--- src/rtl/r22_bf2i_sdf_if.sv ---
// Streaming sample interface for the radix-2^2 BF2I SDF stage.
// Carries one complex sample {re, im} per valid cycle into the stage, and
// the stage's output sample plus its sync / -j select flags out of it.
// master: the upstream producer / downstream consumer side (drives in_*).
// slave:  the butterfly stage itself (drives out_*).
interface r22_bf2i_sdf_if #(
    parameter int DATA_W = 11
);
    logic                  in_valid;
    logic                  in_sync;
    logic [2*DATA_W-1:0]   in_data;
    logic                  out_valid;
    logic                  out_sync;
    logic                  out_jsel;
    logic [2*DATA_W-1:0]   out_data;

    modport master (
        output in_valid,
        output in_sync,
        output in_data,
        input  out_valid,
        input  out_sync,
        input  out_jsel,
        input  out_data
    );

    modport slave (
        input  in_valid,
        input  in_sync,
        input  in_data,
        output out_valid,
        output out_sync,
        output out_jsel,
        output out_data
    );
endinterface

--- src/rtl/r22_bf2i_sdf.sv ---
// Radix-2^2 single-path delay-feedback butterfly stage BF2I.
// A frame is 2*DELAY samples. During the first half (FILL) incoming samples
// enter the feedback line while the previous frame's differences leave it.
// During the second half (BFLY) the half-scaled sum goes out and the
// half-scaled difference goes back into the line. out_jsel flags the
// samples the downstream -j stage must rotate.
// Optional build macro BF2I_ROUND_EN: add 1 before the >>1 (round half up)
// on both sum and difference; otherwise plain floor truncation.
module r22_bf2i_sdf #(
    parameter int DATA_W = 11,
    parameter int DELAY  = 8
) (
    input  logic          clk,
    input  logic          rst_n,
    r22_bf2i_sdf_if.slave bus
);
    // Phase counter width: counts 0 .. 2*DELAY-1 and wraps naturally
    // because DELAY is a power of two.
    localparam int CW = $clog2(2 * DELAY);
    localparam int SW = 2 * DATA_W;
    localparam logic [CW-1:0] SUM_START = CW'(DELAY);

`ifdef BF2I_ROUND_EN
    localparam logic signed [DATA_W+1:0] RND = (DATA_W + 2)'(1);
`else
    localparam logic signed [DATA_W+1:0] RND = '0;
`endif

    // Phase state
    logic [CW-1:0] cnt_reg;
    logic [CW-1:0] cnt_eff;
    logic [CW-1:0] cnt_next;
    logic          fill;
    logic          jsel_next;
    logic          sync_next;

    // Datapath
    logic [SW-1:0] line_reg [DELAY];
    logic [SW-1:0] d_word;
    logic [SW-1:0] x_word;
    logic [SW-1:0] sum_word;
    logic [SW-1:0] dif_word;
    logic [SW-1:0] line_in;
    logic [SW-1:0] data_next;

    // Registered outputs
    logic          valid_reg;
    logic          sync_reg;
    logic          jsel_reg;
    logic [SW-1:0] data_reg;

    assign x_word = bus.in_data;
    assign d_word = line_reg[DELAY-1];

    // Phase decode: a qualified sync restarts the frame at this very sample.
    always_comb begin
        cnt_eff   = cnt_reg;
        if (bus.in_valid && bus.in_sync) begin
            cnt_eff = '0;
        end
        cnt_next  = cnt_eff + CW'(1);
        fill      = ~cnt_eff[CW-1];
        jsel_next = fill & cnt_eff[CW-2];
        sync_next = (cnt_eff == SUM_START);
    end

    // Per-component half-scaled butterfly. Component 0 is im (low half),
    // component 1 is re (high half). Two guard bits keep the sum exact
    // before the shift; only the low DATA_W bits of the shifted value remain.
    genvar gi;
    for (gi = 0; gi < 2; gi++) begin : g_comp
        logic signed [DATA_W+1:0] d_ext;
        logic signed [DATA_W+1:0] x_ext;
        logic signed [DATA_W+1:0] sum_ext;
        logic signed [DATA_W+1:0] dif_ext;

        assign d_ext   = {{2{d_word[gi*DATA_W+DATA_W-1]}}, d_word[gi*DATA_W +: DATA_W]};
        assign x_ext   = {{2{x_word[gi*DATA_W+DATA_W-1]}}, x_word[gi*DATA_W +: DATA_W]};
        assign sum_ext = d_ext + x_ext + RND;
        assign dif_ext = d_ext - x_ext + RND;

        assign sum_word[gi*DATA_W +: DATA_W] = DATA_W'(sum_ext >>> 1);
        assign dif_word[gi*DATA_W +: DATA_W] = DATA_W'(dif_ext >>> 1);
    end

    // FILL: new sample goes into the line, old difference comes out.
    // BFLY: difference goes back into the line, sum comes out.
    always_comb begin
        line_in   = dif_word;
        data_next = sum_word;
        if (fill) begin
            line_in   = x_word;
            data_next = d_word;
        end
    end

    // Feedback delay line: shifts one place per valid sample.
    always_ff @(posedge clk or negedge rst_n) begin
        if (!rst_n) begin
            for (int i = 0; i < DELAY; i++) begin
                line_reg[i] <= '0;
            end
        end else if (bus.in_valid) begin
            line_reg[0] <= line_in;
            for (int i = 1; i < DELAY; i++) begin
                line_reg[i] <= line_reg[i-1];
            end
        end
    end

    // Phase counter and output registers; flags and data hold between valids.
    always_ff @(posedge clk or negedge rst_n) begin
        if (!rst_n) begin
            cnt_reg   <= '0;
            valid_reg <= 1'b0;
            sync_reg  <= 1'b0;
            jsel_reg  <= 1'b0;
            data_reg  <= '0;
        end else begin
            valid_reg <= bus.in_valid;
            if (bus.in_valid) begin
                cnt_reg  <= cnt_next;
                sync_reg <= sync_next;
                jsel_reg <= jsel_next;
                data_reg <= data_next;
            end
        end
    end

    assign bus.out_valid = valid_reg;
    assign bus.out_sync  = sync_reg;
    assign bus.out_jsel  = jsel_reg;
    assign bus.out_data  = data_reg;

endmodule
--- src/flat_wrapper.sv ---
// flat-port wrapper written by rule: the top's interface ports become plain ports
module r22_bf2i_sdf_flat 
#(
    parameter int DATA_W = 11,
    parameter int DELAY  = 8
)
  (clk, rst_n, bus_in_valid, bus_in_sync, bus_in_data, bus_out_valid, bus_out_sync, bus_out_jsel, bus_out_data);
  r22_bf2i_sdf_if #(.DATA_W(DATA_W)) bus_i ();
  input  logic clk;
  input  logic rst_n;
  input wire logic [$bits(bus_i.in_valid)-1:0] bus_in_valid;
  input wire logic [$bits(bus_i.in_sync)-1:0] bus_in_sync;
  input wire logic [$bits(bus_i.in_data)-1:0] bus_in_data;
  output wire logic [$bits(bus_i.out_valid)-1:0] bus_out_valid;
  output wire logic [$bits(bus_i.out_sync)-1:0] bus_out_sync;
  output wire logic [$bits(bus_i.out_jsel)-1:0] bus_out_jsel;
  output wire logic [$bits(bus_i.out_data)-1:0] bus_out_data;
  assign bus_i.in_valid = bus_in_valid;
  assign bus_i.in_sync = bus_in_sync;
  assign bus_i.in_data = bus_in_data;
  assign bus_out_valid = bus_i.out_valid;
  assign bus_out_sync = bus_i.out_sync;
  assign bus_out_jsel = bus_i.out_jsel;
  assign bus_out_data = bus_i.out_data;
  r22_bf2i_sdf #(.DATA_W(DATA_W), .DELAY(DELAY)) u_core (.clk(clk), .rst_n(rst_n), .bus(bus_i));
endmodule
--- config.mk ---
export PLATFORM = asap7
export DESIGN_NAME = r22_bf2i_sdf_flat
export DESIGN_NICKNAME = d
export VERILOG_FILES = /design/src/rtl/r22_bf2i_sdf_if.sv /design/src/rtl/r22_bf2i_sdf.sv /design/src/flat_wrapper.sv
export SDC_FILE = /design/constraint.sdc
export NUM_CORES = 1
export LEC_CHECK = 0
export BUFFER_PORTS_ARGS = -buffer_cell BUFx2_ASAP7_75t_R
export CORE_MARGIN = 1
export CORE_UTILIZATION = 40
export CORNER = BC
export CTS_CLUSTER_DIAMETER = 25
export DETAILED_ROUTE_END_ITERATION = 10
export HOLD_SLACK_MARGIN = 10.0
export PLACE_DENSITY = 0.63
export SYNTH_ARGS = -nofsm -noshare
export SYNTH_HDL_FRONTEND = slang
export SYNTH_SLANG_ARGS = --single-unit
--- constraint.sdc ---
# times in ps, capacitances in fF
create_clock -name clk -period 410 [get_ports clk]
set_input_delay 20.5 -clock clk [delete_from_list [all_inputs] [get_ports clk]]
set_output_delay 20.5 -clock clk [all_outputs]
set_load 5 [all_outputs]
==> Implementation_results.wiki, run 1 <==
{| class="wikitable"
! Metric !! Value
|-
| Clock latency at the later pin of the worst-skew pair || 73 ps
|-
| Sinks on the clock net || 205
|-
| Tmin final || 338 ps
|-
| Number of H-tree branching levels || 1
|-
| Die Wd || 21.8 um
|-
| Slack of the critical path || 71.6 ps
|-
| Critical setup path kind || reg2reg
|-
| Number of synthesized register bits || 205
|-
| Final HPWL from detailed placement || 1800 um
|-
| Die Height || 21.8 um
|-
| Die Outline Area || 474 um^2
|-
| Final net count || 1336
|-
| Leftover overflow at the end of global routing || 0
|-
| Number of buffers added for setup after CTS || 0
|-
| Critical Path AT || 397 ps
|-
| Sum of negative setup slack || 0 ps
|-
| Largest family of logic cells by synthesized area || compound AO/OA/AOI/OAI gates
|-
| Worst hold margin || 13.4 ps
|-
| Crit-path max FO || 5
|-
| Final period util || 82.5%
|-
| Pin count of the biggest net entering global routing || 88
|-
| Final RePlAce weighted congestion || 0.554
|-
| Final instance area || 182 um^2
|-
| Max reg flops || 154
|-
| Cell Rows || 72
|-
| Master cell of the clock root buffer || BUFx4
|-
| Synth warnings || 1
|-
| Layout overhead on the synthesized area || 16.2%
|-
| Vias in the first global route || 9014
|-
| Number of buffers inserted for hold repair after clock tree synthesis || 74
|-
| Number of vias per cell after detailed routing || 6.79
|-
| Total number of vias || 9910
|-
| Final core utilization || 47.4%
|-
| Top-level port count || 51
|-
| Total area of multi-input combinational cells || 69.1 um^2
|-
| Critical Path Sink Type || flip-flop
|-
| Mean area per synthesized cell || 0.156 um^2
|-
| Result of the run || completed
|-
| Sequential fraction of the synthesis area || 49.7%
|-
| Post-synthesis async set-or-reset flop share || 100%
|-
| Final Max Tran Viols || 0
|-
| Number of port buffers || 50
|-
| Count of fill cells added during filler insertion || 1931
|-
| Commonest cells after routing, fill and taps aside || DFFASRHQNx1 (205), TIEHIx1 (205), BUFx2 (129), AND2x2 (110), AOI21x1 (110)
|-
| Setup-failing EPs final || 0
|-
| Post-DR wirelength/cell || 1.96 um
|-
| Starting utilization of the core area || 40.8%
|-
| DRC violation total after the first TritonRoute iteration || 191
|-
| Setup slack after placement || 74.9 ps
|-
| Basic-gate share of the synthesized area counting and, or, nand and nor cells || 14.9%
|-
| Cells after DPL || 1346
|-
| Achievable clock frequency || 2950 MHz
|-
| Min-Delay Path Class || in2reg
|-
| Power per standard cell area || 12900 nW/um^2
|-
| CTS tree || built
|-
| Routed wire length || 2860 um
|-
| Area taken by flip-flops and latches || 77.7 um^2
|-
| Remaining design rule violation count || 0
|-
| Hold violation count in the final report || 0
|-
| XOR/XNOR share of the synthesized area || 5.00%
|-
| CTS clk-pin slew, worst paths || 12 ps
|-
| Worst Max-Slew Pin Slew || 228 ps
|-
| Post-layout total power || 2.35 mW
|-
| First-pass DRT Iterations || 4
|-
| Yosys cell types || 38
|-
| Total standard cell area after synthesis || 156 um^2
|-
| Clock tree buffer depth || 3
|-
| Share of final-layout standard cells stronger than drive strength 1 || 37.9%
|-
| Total CTS buffers || 24
|-
| Unrepaired setup endpoints after global routing || no
|-
| Count of max-cap constraint violations || 0
|-
| Complex-gate fraction of the synthesized area || 20.6%
|-
| Antenna diode instance count || 0
|-
| Data required time at the worst endpoint || 468 ps
|-
| Cell count after synthesis || 1000
|-
| Static Leakage || 96.8 nW
|-
| Startpoint class of the critical path || flip-flop
|-
| Final cell count without fillers || 1460
|-
| Floorplan Core Area || 383 um^2
|-
| Max transition margin || 28.7%
|-
| Maximum VDD drop || 3580 uV
|-
| Post-DRT Antenna Nets || 0
|-
| Overall track demand over capacity in global routing || 7.33%
|-
| Global-route wire length before repair || 4650 um
|-
| Top_reg_cell synth || DFFASRHQNx1
|-
| Cell area reported after detailed placement || 170 um^2
|-
| Post-Route Skew || 5.03 ps
|-
| Share of synthesized cell area in full adder, half adder and majority cells || 3.73%
|}
path summary, 6_finish.rpt:
path | from | endpoint | slack [ps] | cells past startpoint
max | u_core.d_word[1] | u_core.bus.out_data[9] | 72 | 13
max in group asynchronous | rst_n | u_core.line_reg[29] | 313 | 6
min | bus_in_data[12] | u_core.line_reg[166] | 13 | 6
max reg2reg | u_core.d_word[1] | u_core.bus.out_data[9] | 72 | 13
min in group asynchronous | rst_n | u_core.cnt_reg[0] | 18 | 6
min reg2reg | u_core.bus.out_jsel | u_core.bus.out_jsel | 38 | 1
layer usage:
| metal | track usage [%] | vias to the layer above | routed length, um |
|---|---|---|---|
| M1 | - | 3647 | - |
| M2 | 18.5 | 5811 | 1190 |
| M3 | 14.5 | 388 | 1400 |
| M4 | 1.39 | 64 | 183 |
| M5 | 1.46 | 0 | 80 |
| M6 | 0 | 0 | 0 |
| M7 | 0 | - | 0 |
worst max-delay path: stages, from the launching register on:
cell and delay, ps:
DFFASRHQNx1 55, INVx2 18, FAx1 20, INVx1 14, MAJx2 23, MAJx2 21
AO21x1 20, AO32x1 31, MAJx2 23, MAJx2 21, FAx1 32, NAND2x1 13
OA211x2 21, AO21x1 12
synthesized netlist by cell type, types with 2 or more instances:
cell	n	area share (%)
AND2x2	110	6.2
AND3x1	15	0.84
AO21x1	21	1.2
AO221x1	8	0.75
AO22x1	3	0.25
AO32x1	2	0.15
AOI211x1	2	0.22
AOI21x1	110	8.2
AOI221x1	9	1.2
BUFx2	59	2.8
BUFx3	3	0.17
BUFx6f	3	0.28
DFFASRHQNx1	205	50
FAx1	8	1.0
INVx1	95	2.7
INVx2	2	0.075
MAJx2	32	2.7
NAND2x1	104	5.8
NOR2x1	6	0.34
OA211x2	35	2.6
OA21x2	79	5.2
OAI21x1	2	0.15
OAI22x1	2	0.19
OR2x2	18	1.0
OR3x1	9	0.50
OR4x1	2	0.13
XNOR2x1	6	0.67
XNOR2x2	27	2.8
XOR2x1	2	0.22
XOR2x2	13	1.3
final cells by class:
class / count / share of cell area, %
well taps: 144 / 2.31
multi-input cells: 631 / 38.1
flip-flops and latches: 205 / 42.8
inverters: 97 / 2.37
repair buffers: 138 / 6.09
tie cells: 205 / 4.94
clock buffers: 40 / 3.41
kinds of logic (layout without fill, tap and decap cells):
kind of cell | count (synthesis) | count (layout)
XOR/XNOR | 48 | 48
AND/OR/NAND/NOR | 265 | 265
adder cells (fa/ha/maj) | 40 | 40
other | 1 | 205
AO/OA/AOI/OAI | 278 | 278
buffers and inverters | 163 | 275
flip-flops | 205 | 205
power by group:
group          switching (mW)  total (mW)  internal [mW]
combinational           0.349       0.710          0.362
clock                   0.264       0.646          0.382
sequential              0.116       0.990          0.874
No activity file was read; power rests on OpenSTA's default activity.
==> inputs of run 2 (changes only) <==
--- a/config.mk
+++ b/config.mk
@@ -5,6 +5,7 @@
 export SDC_FILE = /design/constraint.sdc
 export NUM_CORES = 1
 export LEC_CHECK = 0
+export ABC_AREA = 1
 export BUFFER_PORTS_ARGS = -buffer_cell BUFx2_ASAP7_75t_R
 export CORE_MARGIN = 1
 export CORE_UTILIZATION = 40
@@ -12,7 +13,7 @@
 export CTS_CLUSTER_DIAMETER = 25
 export DETAILED_ROUTE_END_ITERATION = 10
 export HOLD_SLACK_MARGIN = 10.0
-export PLACE_DENSITY = 0.63
+export PLACE_DENSITY = 0.65
 export SYNTH_ARGS = -nofsm -noshare
 export SYNTH_HDL_FRONTEND = slang
 export SYNTH_SLANG_ARGS = --single-unit
==> constraint.sdc (replaced) <==
# times in ps, capacitances in fF
create_clock -name clk -period 280 [get_ports clk]
set_input_delay 14 -clock clk [delete_from_list [all_inputs] [get_ports clk]]
set_output_delay 14 -clock clk [all_outputs]
set_load 5 [all_outputs]
==> run 2 against run 1 <==
Against the previous run:
- the run now ends with negative setup slack unresolved
- critical path depth up 2
- register-to-register slack worse by 82 ps
- via count increased by 10%
- non-clock buffer count is 66 higher
- clock power rose by 47%
- sequential share of layout area is 2.8 points lower
==> Implementation_results.wiki, run 2 <==
{| class="wikitable"
! Metric !! Value
|-
| Result of the run || finished with violations
|-
| Violations in the final reports || negative setup slack
|-
| Biggest area consumer among synthesized cells || DFFASRHQNx1
|-
| Post-DR wirelength/cell || 1.87 um (-4.2%)
|-
| Slack of the critical path || -10.4 ps (-82.0 ps)
|-
| Synth top cells by count || DFFASRHQNx1 (205), INVx1 (136), AO21x1 (135)
|-
| Startpoint class of the critical path || flip-flop
|-
| Critical setup path kind || reg2reg
|-
| Max reg flops || 154 (unchanged)
|-
| Hold_sp || bus_in_valid
|-
| Net switching component of the power || 1.11 mW (+53%)
|-
| M3 wire length || 1590 um (+14%)
|-
| Final HPWL from detailed placement || 2060 um (+14%)
|-
| Share of final-layout standard cells stronger than drive strength 1 || 27.2% (-11 points)
|-
| FF-to-FF Start || u_core.d_word[11]
|-
| Tmin final || 290 ps (-48.0 ps)
|-
| Final Max Tran Viols || 0 (unchanged)
|-
| Part of the power in combinational logic || 32.2% (+1.9 points)
|-
| Master cell of the clock root buffer || BUFx4
|-
| Setup-failing EPs final || 1 (+1)
|-
| Top-level port count || 51 (unchanged)
|-
| Maximum VDD drop || 5030 uV (+41%)
|-
| Hold Path End || u_core.line_reg[174]
|-
| Post-Route Skew || 4.99 ps (-0.0370 ps)
|-
| Leading cell type by number of instances after synthesis || DFFASRHQNx1
|-
| Hold violation count in the final report || 0 (unchanged)
|-
| Post-DRT Antenna Nets || 0 (unchanged)
|-
| Commonest cells after routing, fill and taps aside || DFFASRHQNx1 (205), TIEHIx1 (205), BUFx2 (167), AO21x1 (135), INVx1 (134)
|-
| Number of synthesized register bits || 205 (unchanged)
|-
| Clock tree buffer depth || 3 (unchanged)
|-
| Crit-path max FO || 3 (-2)
|-
| Final period util || 104% (+21 points)
|-
| Destination of the worst register-to-register timing path || u_core.bus.out_data[20]
|-
| FF-to-FF setup slack || -10 ps (-82 ps)
|-
| Layout overhead on the synthesized area || 18.7%
|-
| CTS clk-pin slew, worst paths || 12 ps (about the same)
|-
| Post-synthesis async set-or-reset flop share || 100% (unchanged)
|-
| Worst Max-Slew Pin Slew || 170 ps (-58.1 ps)
|-
| CTS tree || built
|-
| Cell count after synthesis || 1134 (+13%)
|-
| Count of max-cap constraint violations || 0 (unchanged)
|-
| Power per standard cell area || 16800 nW/um^2 (+30%)
|-
| Cells after DPL || 1512 (+12%)
|-
| Die Height || 22.2 um (+2.1%)
|-
| Sequential fraction of design power || 38.7% (-3.5 points)
|-
| Post-synth top area share || 47.5% (-2.3 points)
|-
| Post-cts resize count || 0
|-
| Total routed wire length on the M2 layer || 1210 um (+1.7%)
|-
| Pint || 2.15 mW (+33%)
|-
| Sequential fraction of the synthesis area || 47.5% (-2.3 points)
|-
| Unrepaired setup endpoints after global routing || yes
|-
| Routed wire length || 3130 um (+9.4%)
|-
| Total number of vias || 10904 (+10%)
|-
| Antenna diode instance count || 0 (unchanged)
|-
| Cell types with the largest area share after synthesis || DFFASRHQNx1 (47%), AOI21x1 (8.8%), AO21x1 (7.2%)
|-
| Number of H-tree branching levels || 1 (unchanged)
|-
| Sum of negative setup slack || -10.4 ps (-10.4 ps)
|-
| M4 Routed Length || 249 um (+36%)
|-
| Critical Path Sink Type || flip-flop
|-
| Switch share || 34.1% (+3.1 points)
|-
| Vias in the first global route || 10156 (+13%)
|-
| Worst reg-to-reg path cell count || 15 (+2)
|-
| Final core utilization || 48.1% (+0.76 points)
|-
| Overall track demand over capacity in global routing || 7.67% (+0.34 points)
|-
| Final RePlAce weighted congestion || 0.554 (+0.13%)
|-
| First-pass DRT Iterations || 4 (unchanged)
|-
| Synth warnings || 1 (unchanged)
|-
| Achievable clock frequency || 3440 MHz (+17%)
|-
| Top_reg_cell synth || DFFASRHQNx1
|-
| Number of vias per cell after detailed routing || 6.54 (-3.7%)
|-
| Pin count of the biggest net entering global routing || 79 (-10%)
|-
| Max transition margin || 46.9% (+18 points)
|-
| Global-route wire length before repair || 5120 um (+10%)
|-
| Yosys cell types || 33 (-13%)
|-
| Total CTS buffers || 24 (unchanged)
|-
| Total standard cell area after synthesis || 164 um^2 (+4.8%)
|-
| Sinks on the clock net || 205 (unchanged)
|-
| Die Outline Area || 494 um^2 (+4.3%)
|-
| Starting utilization of the core area || 40.6% (-0.21 points)
|-
| Remaining design rule violation count || 0 (unchanged)
|-
| Floorplan Core Area || 404 um^2 (+5.3%)
|-
| Final cell count without fillers || 1668 (+14%)
|-
| Clock latency at the later pin of the worst-skew pair || 73 ps (about the same)
|-
| Number of port buffers || 50 (unchanged)
|-
| Worst hold path cell count || 5 (-1)
|-
| DRC violation total after the first TritonRoute iteration || 290 (+52%)
|-
| Min-Delay Path Class || in2reg
|-
| Leftover overflow at the end of global routing || 0 (unchanged)
|-
| Die Wd || 22.2 um (+2.1%)
|-
| Fraction of power consumed by the clock network || 29.1% (+1.6 points)
|-
| Final net count || 1540 (+15%)
|-
| Mean area per synthesized cell || 0.144 um^2 (-7.6%)
|-
| Critical Path AT || 348 ps (-49 ps)
|-
| Data required time at the worst endpoint || 338 ps (-131 ps)
|-
| Cell Rows || 74 (+2.8%)
|-
| Static Leakage || 91.3 nW (-5.7%)
|}
## run 2: cell types whose count changed after synthesis, moves of 14 or more
cell | previous run | this run
OAI21x1 | 2 | 71
AO21x1 | 21 | 135
MAJx2 | 32 | 5
AOI21x1 | 110 | 124
NAND2x1 | 104 | 54
OR2x2 | 18 | 1
NOR2x1 | 6 | 132
OA21x2 | 79 | 25
INVx1 | 95 | 136
OA211x2 | 35 | 2
XNOR2x2 | 27 | 9
## run 2: logic make-up (layout without fill, tap and decap cells)
group,count (synthesis),after routing,share of synthesized area (%)
compound gates,376,376,24.5
xor+xnor,31,31,3.04
fa+ha+maj,13,13,1.40
buf+inv,201,383,6.71
flops,205,205,47.5
other cells,1,205,0.0267
simple gates,307,307,16.9
## run 2: repair_timing
action | CTS | global route
hold endpoints to repair | 156 | 0
pin swaps | 0 | 2
hold buffers | 112 | 0
setup buffers | 0 | 4
setup endpoints to repair | 1 | 2
cloned | 0 | 0
## run 2: critical path, cell delays in order (launching register included)
cell and delay, ps:
DFFASRHQNx1 44, INVx1 11, NAND2x1 11, INVx1 11, FAx1 27, NOR2x1 14, OAI21x1 13, INVx1 11
NAND2x1 13, AO21x1 16, AO21x1 16, OAI21x1 11, FAx1 32, AO21x1 19, AO21x1 18, OAI21x1 6
## run 2: stage by stage
step                total power [mW]  instance area [um^2]  setup slack [ps]  hold WS, ps
finish                          3.26                   194             -10.4         13.7
global route                    3.38                   194             -22.0         10.9
CTS                             3.28                   194             -11.4         10.8
detailed placement              2.28                   180             -7.90         28.8
global placement                2.28                   180             -2.35         30.7
floorplan                       2.11                   173              2.54        -2.90
## run 2: area by class of cell
class,count,area (um^2)
tap,148,4.32
fill,2020,209
clock buffer,40,6.24
tie,205,8.97
multi-input combinational,727,75.0
inverter,139,6.17
timing repair buffer,204,15.9
sequential,205,77.7
## run 2: worst max path at each step
stage	from	to	slack [ps]
2_1_floorplan	u_core.d_word[11]	u_core.bus.out_data[20]	3
3_3_place_gp	u_core.d_word[11]	u_core.bus.out_data[20]	-2
3_5_place_dp	u_core.d_word[11]	u_core.bus.out_data[20]	-8
4_1_cts	u_core.d_word[11]	u_core.bus.out_data[20]	-11
5_1_grt	u_core.d_word[11]	u_core.bus.out_data[20]	-22
6_report	u_core.d_word[11]	u_core.bus.out_data[20]	-10
## run 2: per-layer routing
layer  global-route usage, %  share of wire [%]
M4                      1.74                8.0
M3                      15.9                 51
M6                         0                  0
M7                         0                  0
M2                      18.4                 39
M5                      1.37                2.2
## run 2: power groups by stage
stage | combinational, mW | sequential [mW] | clock, mW
2_1_floorplan | 0.844 | 1.27 | 0
3_3_place_gp | 0.994 | 1.28 | 0
3_5_place_dp | 0.999 | 1.28 | 0
4_1_cts | 1.05 | 1.26 | 0.964
5_1_grt | 1.10 | 1.27 | 1.00
6_report | 1.05 | 1.26 | 0.950
==> inputs of run 3 (changes only) <==
--- a/config.mk
+++ b/config.mk
@@ -7,13 +7,15 @@
 export LEC_CHECK = 0
 export ABC_AREA = 1
 export BUFFER_PORTS_ARGS = -buffer_cell BUFx2_ASAP7_75t_R
+export CELL_PAD_IN_SITES_DETAIL_PLACEMENT = 0
+export CELL_PAD_IN_SITES_GLOBAL_PLACEMENT = 2
 export CORE_MARGIN = 1
-export CORE_UTILIZATION = 40
+export CORE_UTILIZATION = 39
 export CORNER = BC
 export CTS_CLUSTER_DIAMETER = 25
 export DETAILED_ROUTE_END_ITERATION = 10
 export HOLD_SLACK_MARGIN = 10.0
-export PLACE_DENSITY = 0.65
+export PLACE_DENSITY = 0.83
 export SYNTH_ARGS = -nofsm -noshare
 export SYNTH_HDL_FRONTEND = slang
 export SYNTH_SLANG_ARGS = --single-unit
==> run 3 against run 2 <==
Against the previous run:
- the flow still finishes with violations (negative setup slack)
- sequential share of layout area shrank 0.76 points
- die area grew 2.3%
- register-to-register slack gained 9 ps
- total power grew 1.6%
- largest cell class unchanged
==> Implementation_results.wiki, run 3 (same netlist as run 2, synthesis figures left out) <==
{| class="wikitable"
! Metric !! Value
|-
| Result of the run || finished with violations
|-
| Violations in the final reports || negative setup slack
|-
| FF-to-FF setup slack || -1 ps (+9 ps)
|-
| Commonest cells after routing, fill and taps aside || BUFx2 (207), DFFASRHQNx1 (205), TIEHIx1 (205), AO21x1 (135), INVx1 (134)
|-
| Clock tree buffer depth || 3 (unchanged)
|-
| Post-DRT Antenna Nets || 0 (unchanged)
|-
| Critical path cell sequence || INVx1 -> NAND2x1 -> INVx1 -> FAx1 -> NOR2x1 -> OAI21x1 -> INVx1 -> NAND2x1 -> AO21x1 -> AO21x1 -> OAI21x1 -> FAx1 -> AO21x1 -> AO21x1 -> OAI21x1
|-
| Max transition margin || 35.5% (-11 points)
|-
| Count of max-cap constraint violations || 0 (unchanged)
|-
| CP max stage cell || DFFASRHQNx1
|-
| Slack of the critical path || -1.04 ps (+9.41 ps)
|-
| Worst reg-to-reg path cell count || 15 (unchanged)
|-
| Family of cells with the greatest summed delay on the critical path || compound AO/OA/AOI/OAI gates
|-
| Layout overhead on the synthesized area || 21.0%
|-
| Max reg flops || 154 (unchanged)
|-
| Vias in the first global route || 10517 (+3.6%)
|-
| Sinks on the clock net || 205 (unchanged)
|-
| Total number of vias || 11008 (+0.95%)
|-
| Final period util || 100% (-3.4 points)
|-
| Die Wd || 22.5 um (+1.2%)
|-
| Destination of the worst register-to-register timing path || u_core.bus.out_data[20]
|-
| Critical Path Sink Type || flip-flop
|-
| Min-Delay Path Class || in2reg
|-
| Setup-failing EPs final || 1 (unchanged)
|-
| Global-route wire length before repair || 5340 um (+4.3%)
|-
| First-pass DRT Iterations || 4 (unchanged)
|-
| Worst Max-Slew Pin Slew || 206 ps (+36.4 ps)
|-
| Critical Path AT || 338 ps (-10 ps)
|-
| Number of port buffers || 50 (unchanged)
|-
| Number of vias per cell after detailed routing || 6.41 (-1.9%)
|-
| Hold_sp || bus_in_data[21]
|-
| Worst hold margin || 13.2 ps (-0.503 ps)
|-
| Final Max Tran Viols || 0 (unchanged)
|-
| Combined buffer and inverter count along the critical path || 3 (unchanged)
|-
| Total area of multi-input combinational cells || 75.0 um^2 (unchanged)
|-
| Number of H-tree branching levels || 1 (unchanged)
|-
| Cell Rows || 75 (+1.4%)
|-
| Startpoint class of the critical path || flip-flop
|-
| Crit. path cell count || 15 (unchanged)
|-
| Total CTS buffers || 25 (+4.2%)
|-
| Clock latency at the later pin of the worst-skew pair || 73 ps (about the same)
|-
| DRC violation total after the first TritonRoute iteration || 232 (-20%)
|-
| Leftover overflow at the end of global routing || 0 (unchanged)
|-
| Worst hold path cell count || 7 (+2)
|-
| Final instance area || 198 um^2 (+1.9%)
|-
| Pin count of the biggest net entering global routing || 81 (+2.5%)
|-
| Final core utilization || 47.9% (-0.23 points)
|-
| Unrepaired setup endpoints after global routing || yes
|-
| Count of fill cells added during filler insertion || 2174 (+7.6%)
|-
| Biggest cell delay along the critical path || 43 ps (about the same)
|-
| Top-level port count || 51 (unchanged)
|-
| Most common cell after layout, fill and taps aside || BUFx2
|-
| Final HPWL from detailed placement || 2150 um (+4.7%)
|-
| FF-to-FF Start || u_core.d_word[11]
|-
| Cells after DPL || 1518 (+0.40%)
|-
| Overall track demand over capacity in global routing || 7.97% (+0.30 points)
|-
| Final cell count without fillers || 1717 (+2.9%)
|-
| Critical setup path kind || reg2reg
|-
| Floorplan Core Area || 413 um^2 (+2.4%)
|-
| Data required time at the worst endpoint || 337 ps (about the same)
|-
| Area taken by flip-flops and latches || 77.7 um^2 (unchanged)
|-
| Cell area reported after detailed placement || 180 um^2 (+0.32%)
|-
| CTS clk-pin slew, worst paths || 12 ps (about the same)
|-
| Final RePlAce weighted congestion || 0.550 (-0.85%)
|-
| Master cell of the clock root buffer || BUFx4
|-
| Tmin final || 281 ps (-9.41 ps)
|-
| Sum of negative setup slack || -1.04 ps (+9.41 ps)
|-
| Starting utilization of the core area || 39.6% (-0.96 points)
|-
| Post-Route Skew || 5.34 ps (+0.344 ps)
|-
| Critical path's most frequent cell || AO21x1
|-
| Maximum VDD drop || 4920 uV (-2.2%)
|-
| Hold Path End || u_core.line_reg[174]
|-
| Remaining design rule violation count || 0 (unchanged)
|-
| Crit-path max FO || 2 (-1)
|-
| CTS tree || built
|-
| Share of final-layout standard cells stronger than drive strength 1 || 29.4% (+2.2 points)
|-
| Power per standard cell area || 16800 nW/um^2 (-0.30%)
|-
| Final net count || 1587 (+3.1%)
|-
| Hold violation count in the final report || 0 (unchanged)
|-
| Post-DR wirelength/cell || 1.90 um (+1.3%)
|-
| Static Leakage || 93.9 nW (+2.9%)
|-
| Routed wire length || 3260 um (+4.3%)
|-
| Antenna diode instance count || 0 (unchanged)
|-
| Post-layout total power || 3.32 mW (+1.6%)
|-
| Achievable clock frequency || 3560 MHz (+3.3%)
|-
| Die Height || 22.5 um (+1.2%)
|-
| Setup slack after placement || -2.70 ps (+5.21 ps)
|-
| Die Outline Area || 506 um^2 (+2.3%)
|}
-- run 3: worst max path at each step --
| stage | endpoint | slack (ps) | start |
|---|---|---|---|
| floorplan | u_core.bus.out_data[20] | 3 | u_core.d_word[11] |
| global placement | u_core.bus.out_data[20] | -0.004 | u_core.d_word[11] |
| detailed placement | u_core.bus.out_data[20] | -3 | u_core.d_word[11] |
| CTS | u_core.bus.out_data[20] | -6 | u_core.d_word[11] |
| global route | u_core.bus.out_data[20] | -11 | u_core.d_word[11] |
| finish | u_core.bus.out_data[20] | -1 | u_core.d_word[11] |
-- run 3: per-layer routing --
layer | GRT usage [%] | vias up | wire length, um | share of wire (%)
M7 | 0 | - | 0 | 0
M5 | 1.39 | 0 | 73 | 2.2
M4 | 1.71 | 66 | 181 | 5.6
M6 | 0 | 0 | 0 | 0
M1 | - | 4256 | - | -
M3 | 17.2 | 344 | 1740 | 53
M2 | 18.4 | 6342 | 1270 | 39
-- run 3: worst register-to-register path: stages (launching register included) --
cell and delay, ps:
DFFASRHQNx1 43, INVx1 11, NAND2x1 12, INVx1 11, FAx1 24, NOR2x1 14
OAI21x1 13, INVx1 11, NAND2x1 11, AO21x1 16, AO21x1 17, OAI21x1 11
FAx1 31, AO21x1 18, AO21x1 18, OAI21x1 6
-- run 3: final cells by class --
type / instances / area share (%)
Tap cell: 150 / 2.21
Multi-Input combinational cell: 727 / 37.9
Sequential cell: 205 / 39.2
Clock buffer: 39 / 3.11
Inverter: 139 / 3.11
Tie cell: 205 / 4.53
Clock inverter: 2 / 0.0957
Timing Repair Buffer: 250 / 9.84
-- run 3: what timing repair did --
item	in CTS	in global routing
pin swaps	0	5
hold buffers	153	0
setup buffers	0	5
gates resized for setup	0	0
endpoints found under the setup margin	1	3
hold endpoints to repair	171	0
-- run 3: report_power, final --
| part | switching (mW) | total (mW) | leakage, nW | internal (mW) |
|---|---|---|---|---|
| sequential | 0.128 | 1.27 | 24.2 | 1.14 |
| clock | 0.399 | 0.962 | 5.43 | 0.563 |
| combinational | 0.609 | 1.09 | 64.3 | 0.481 |
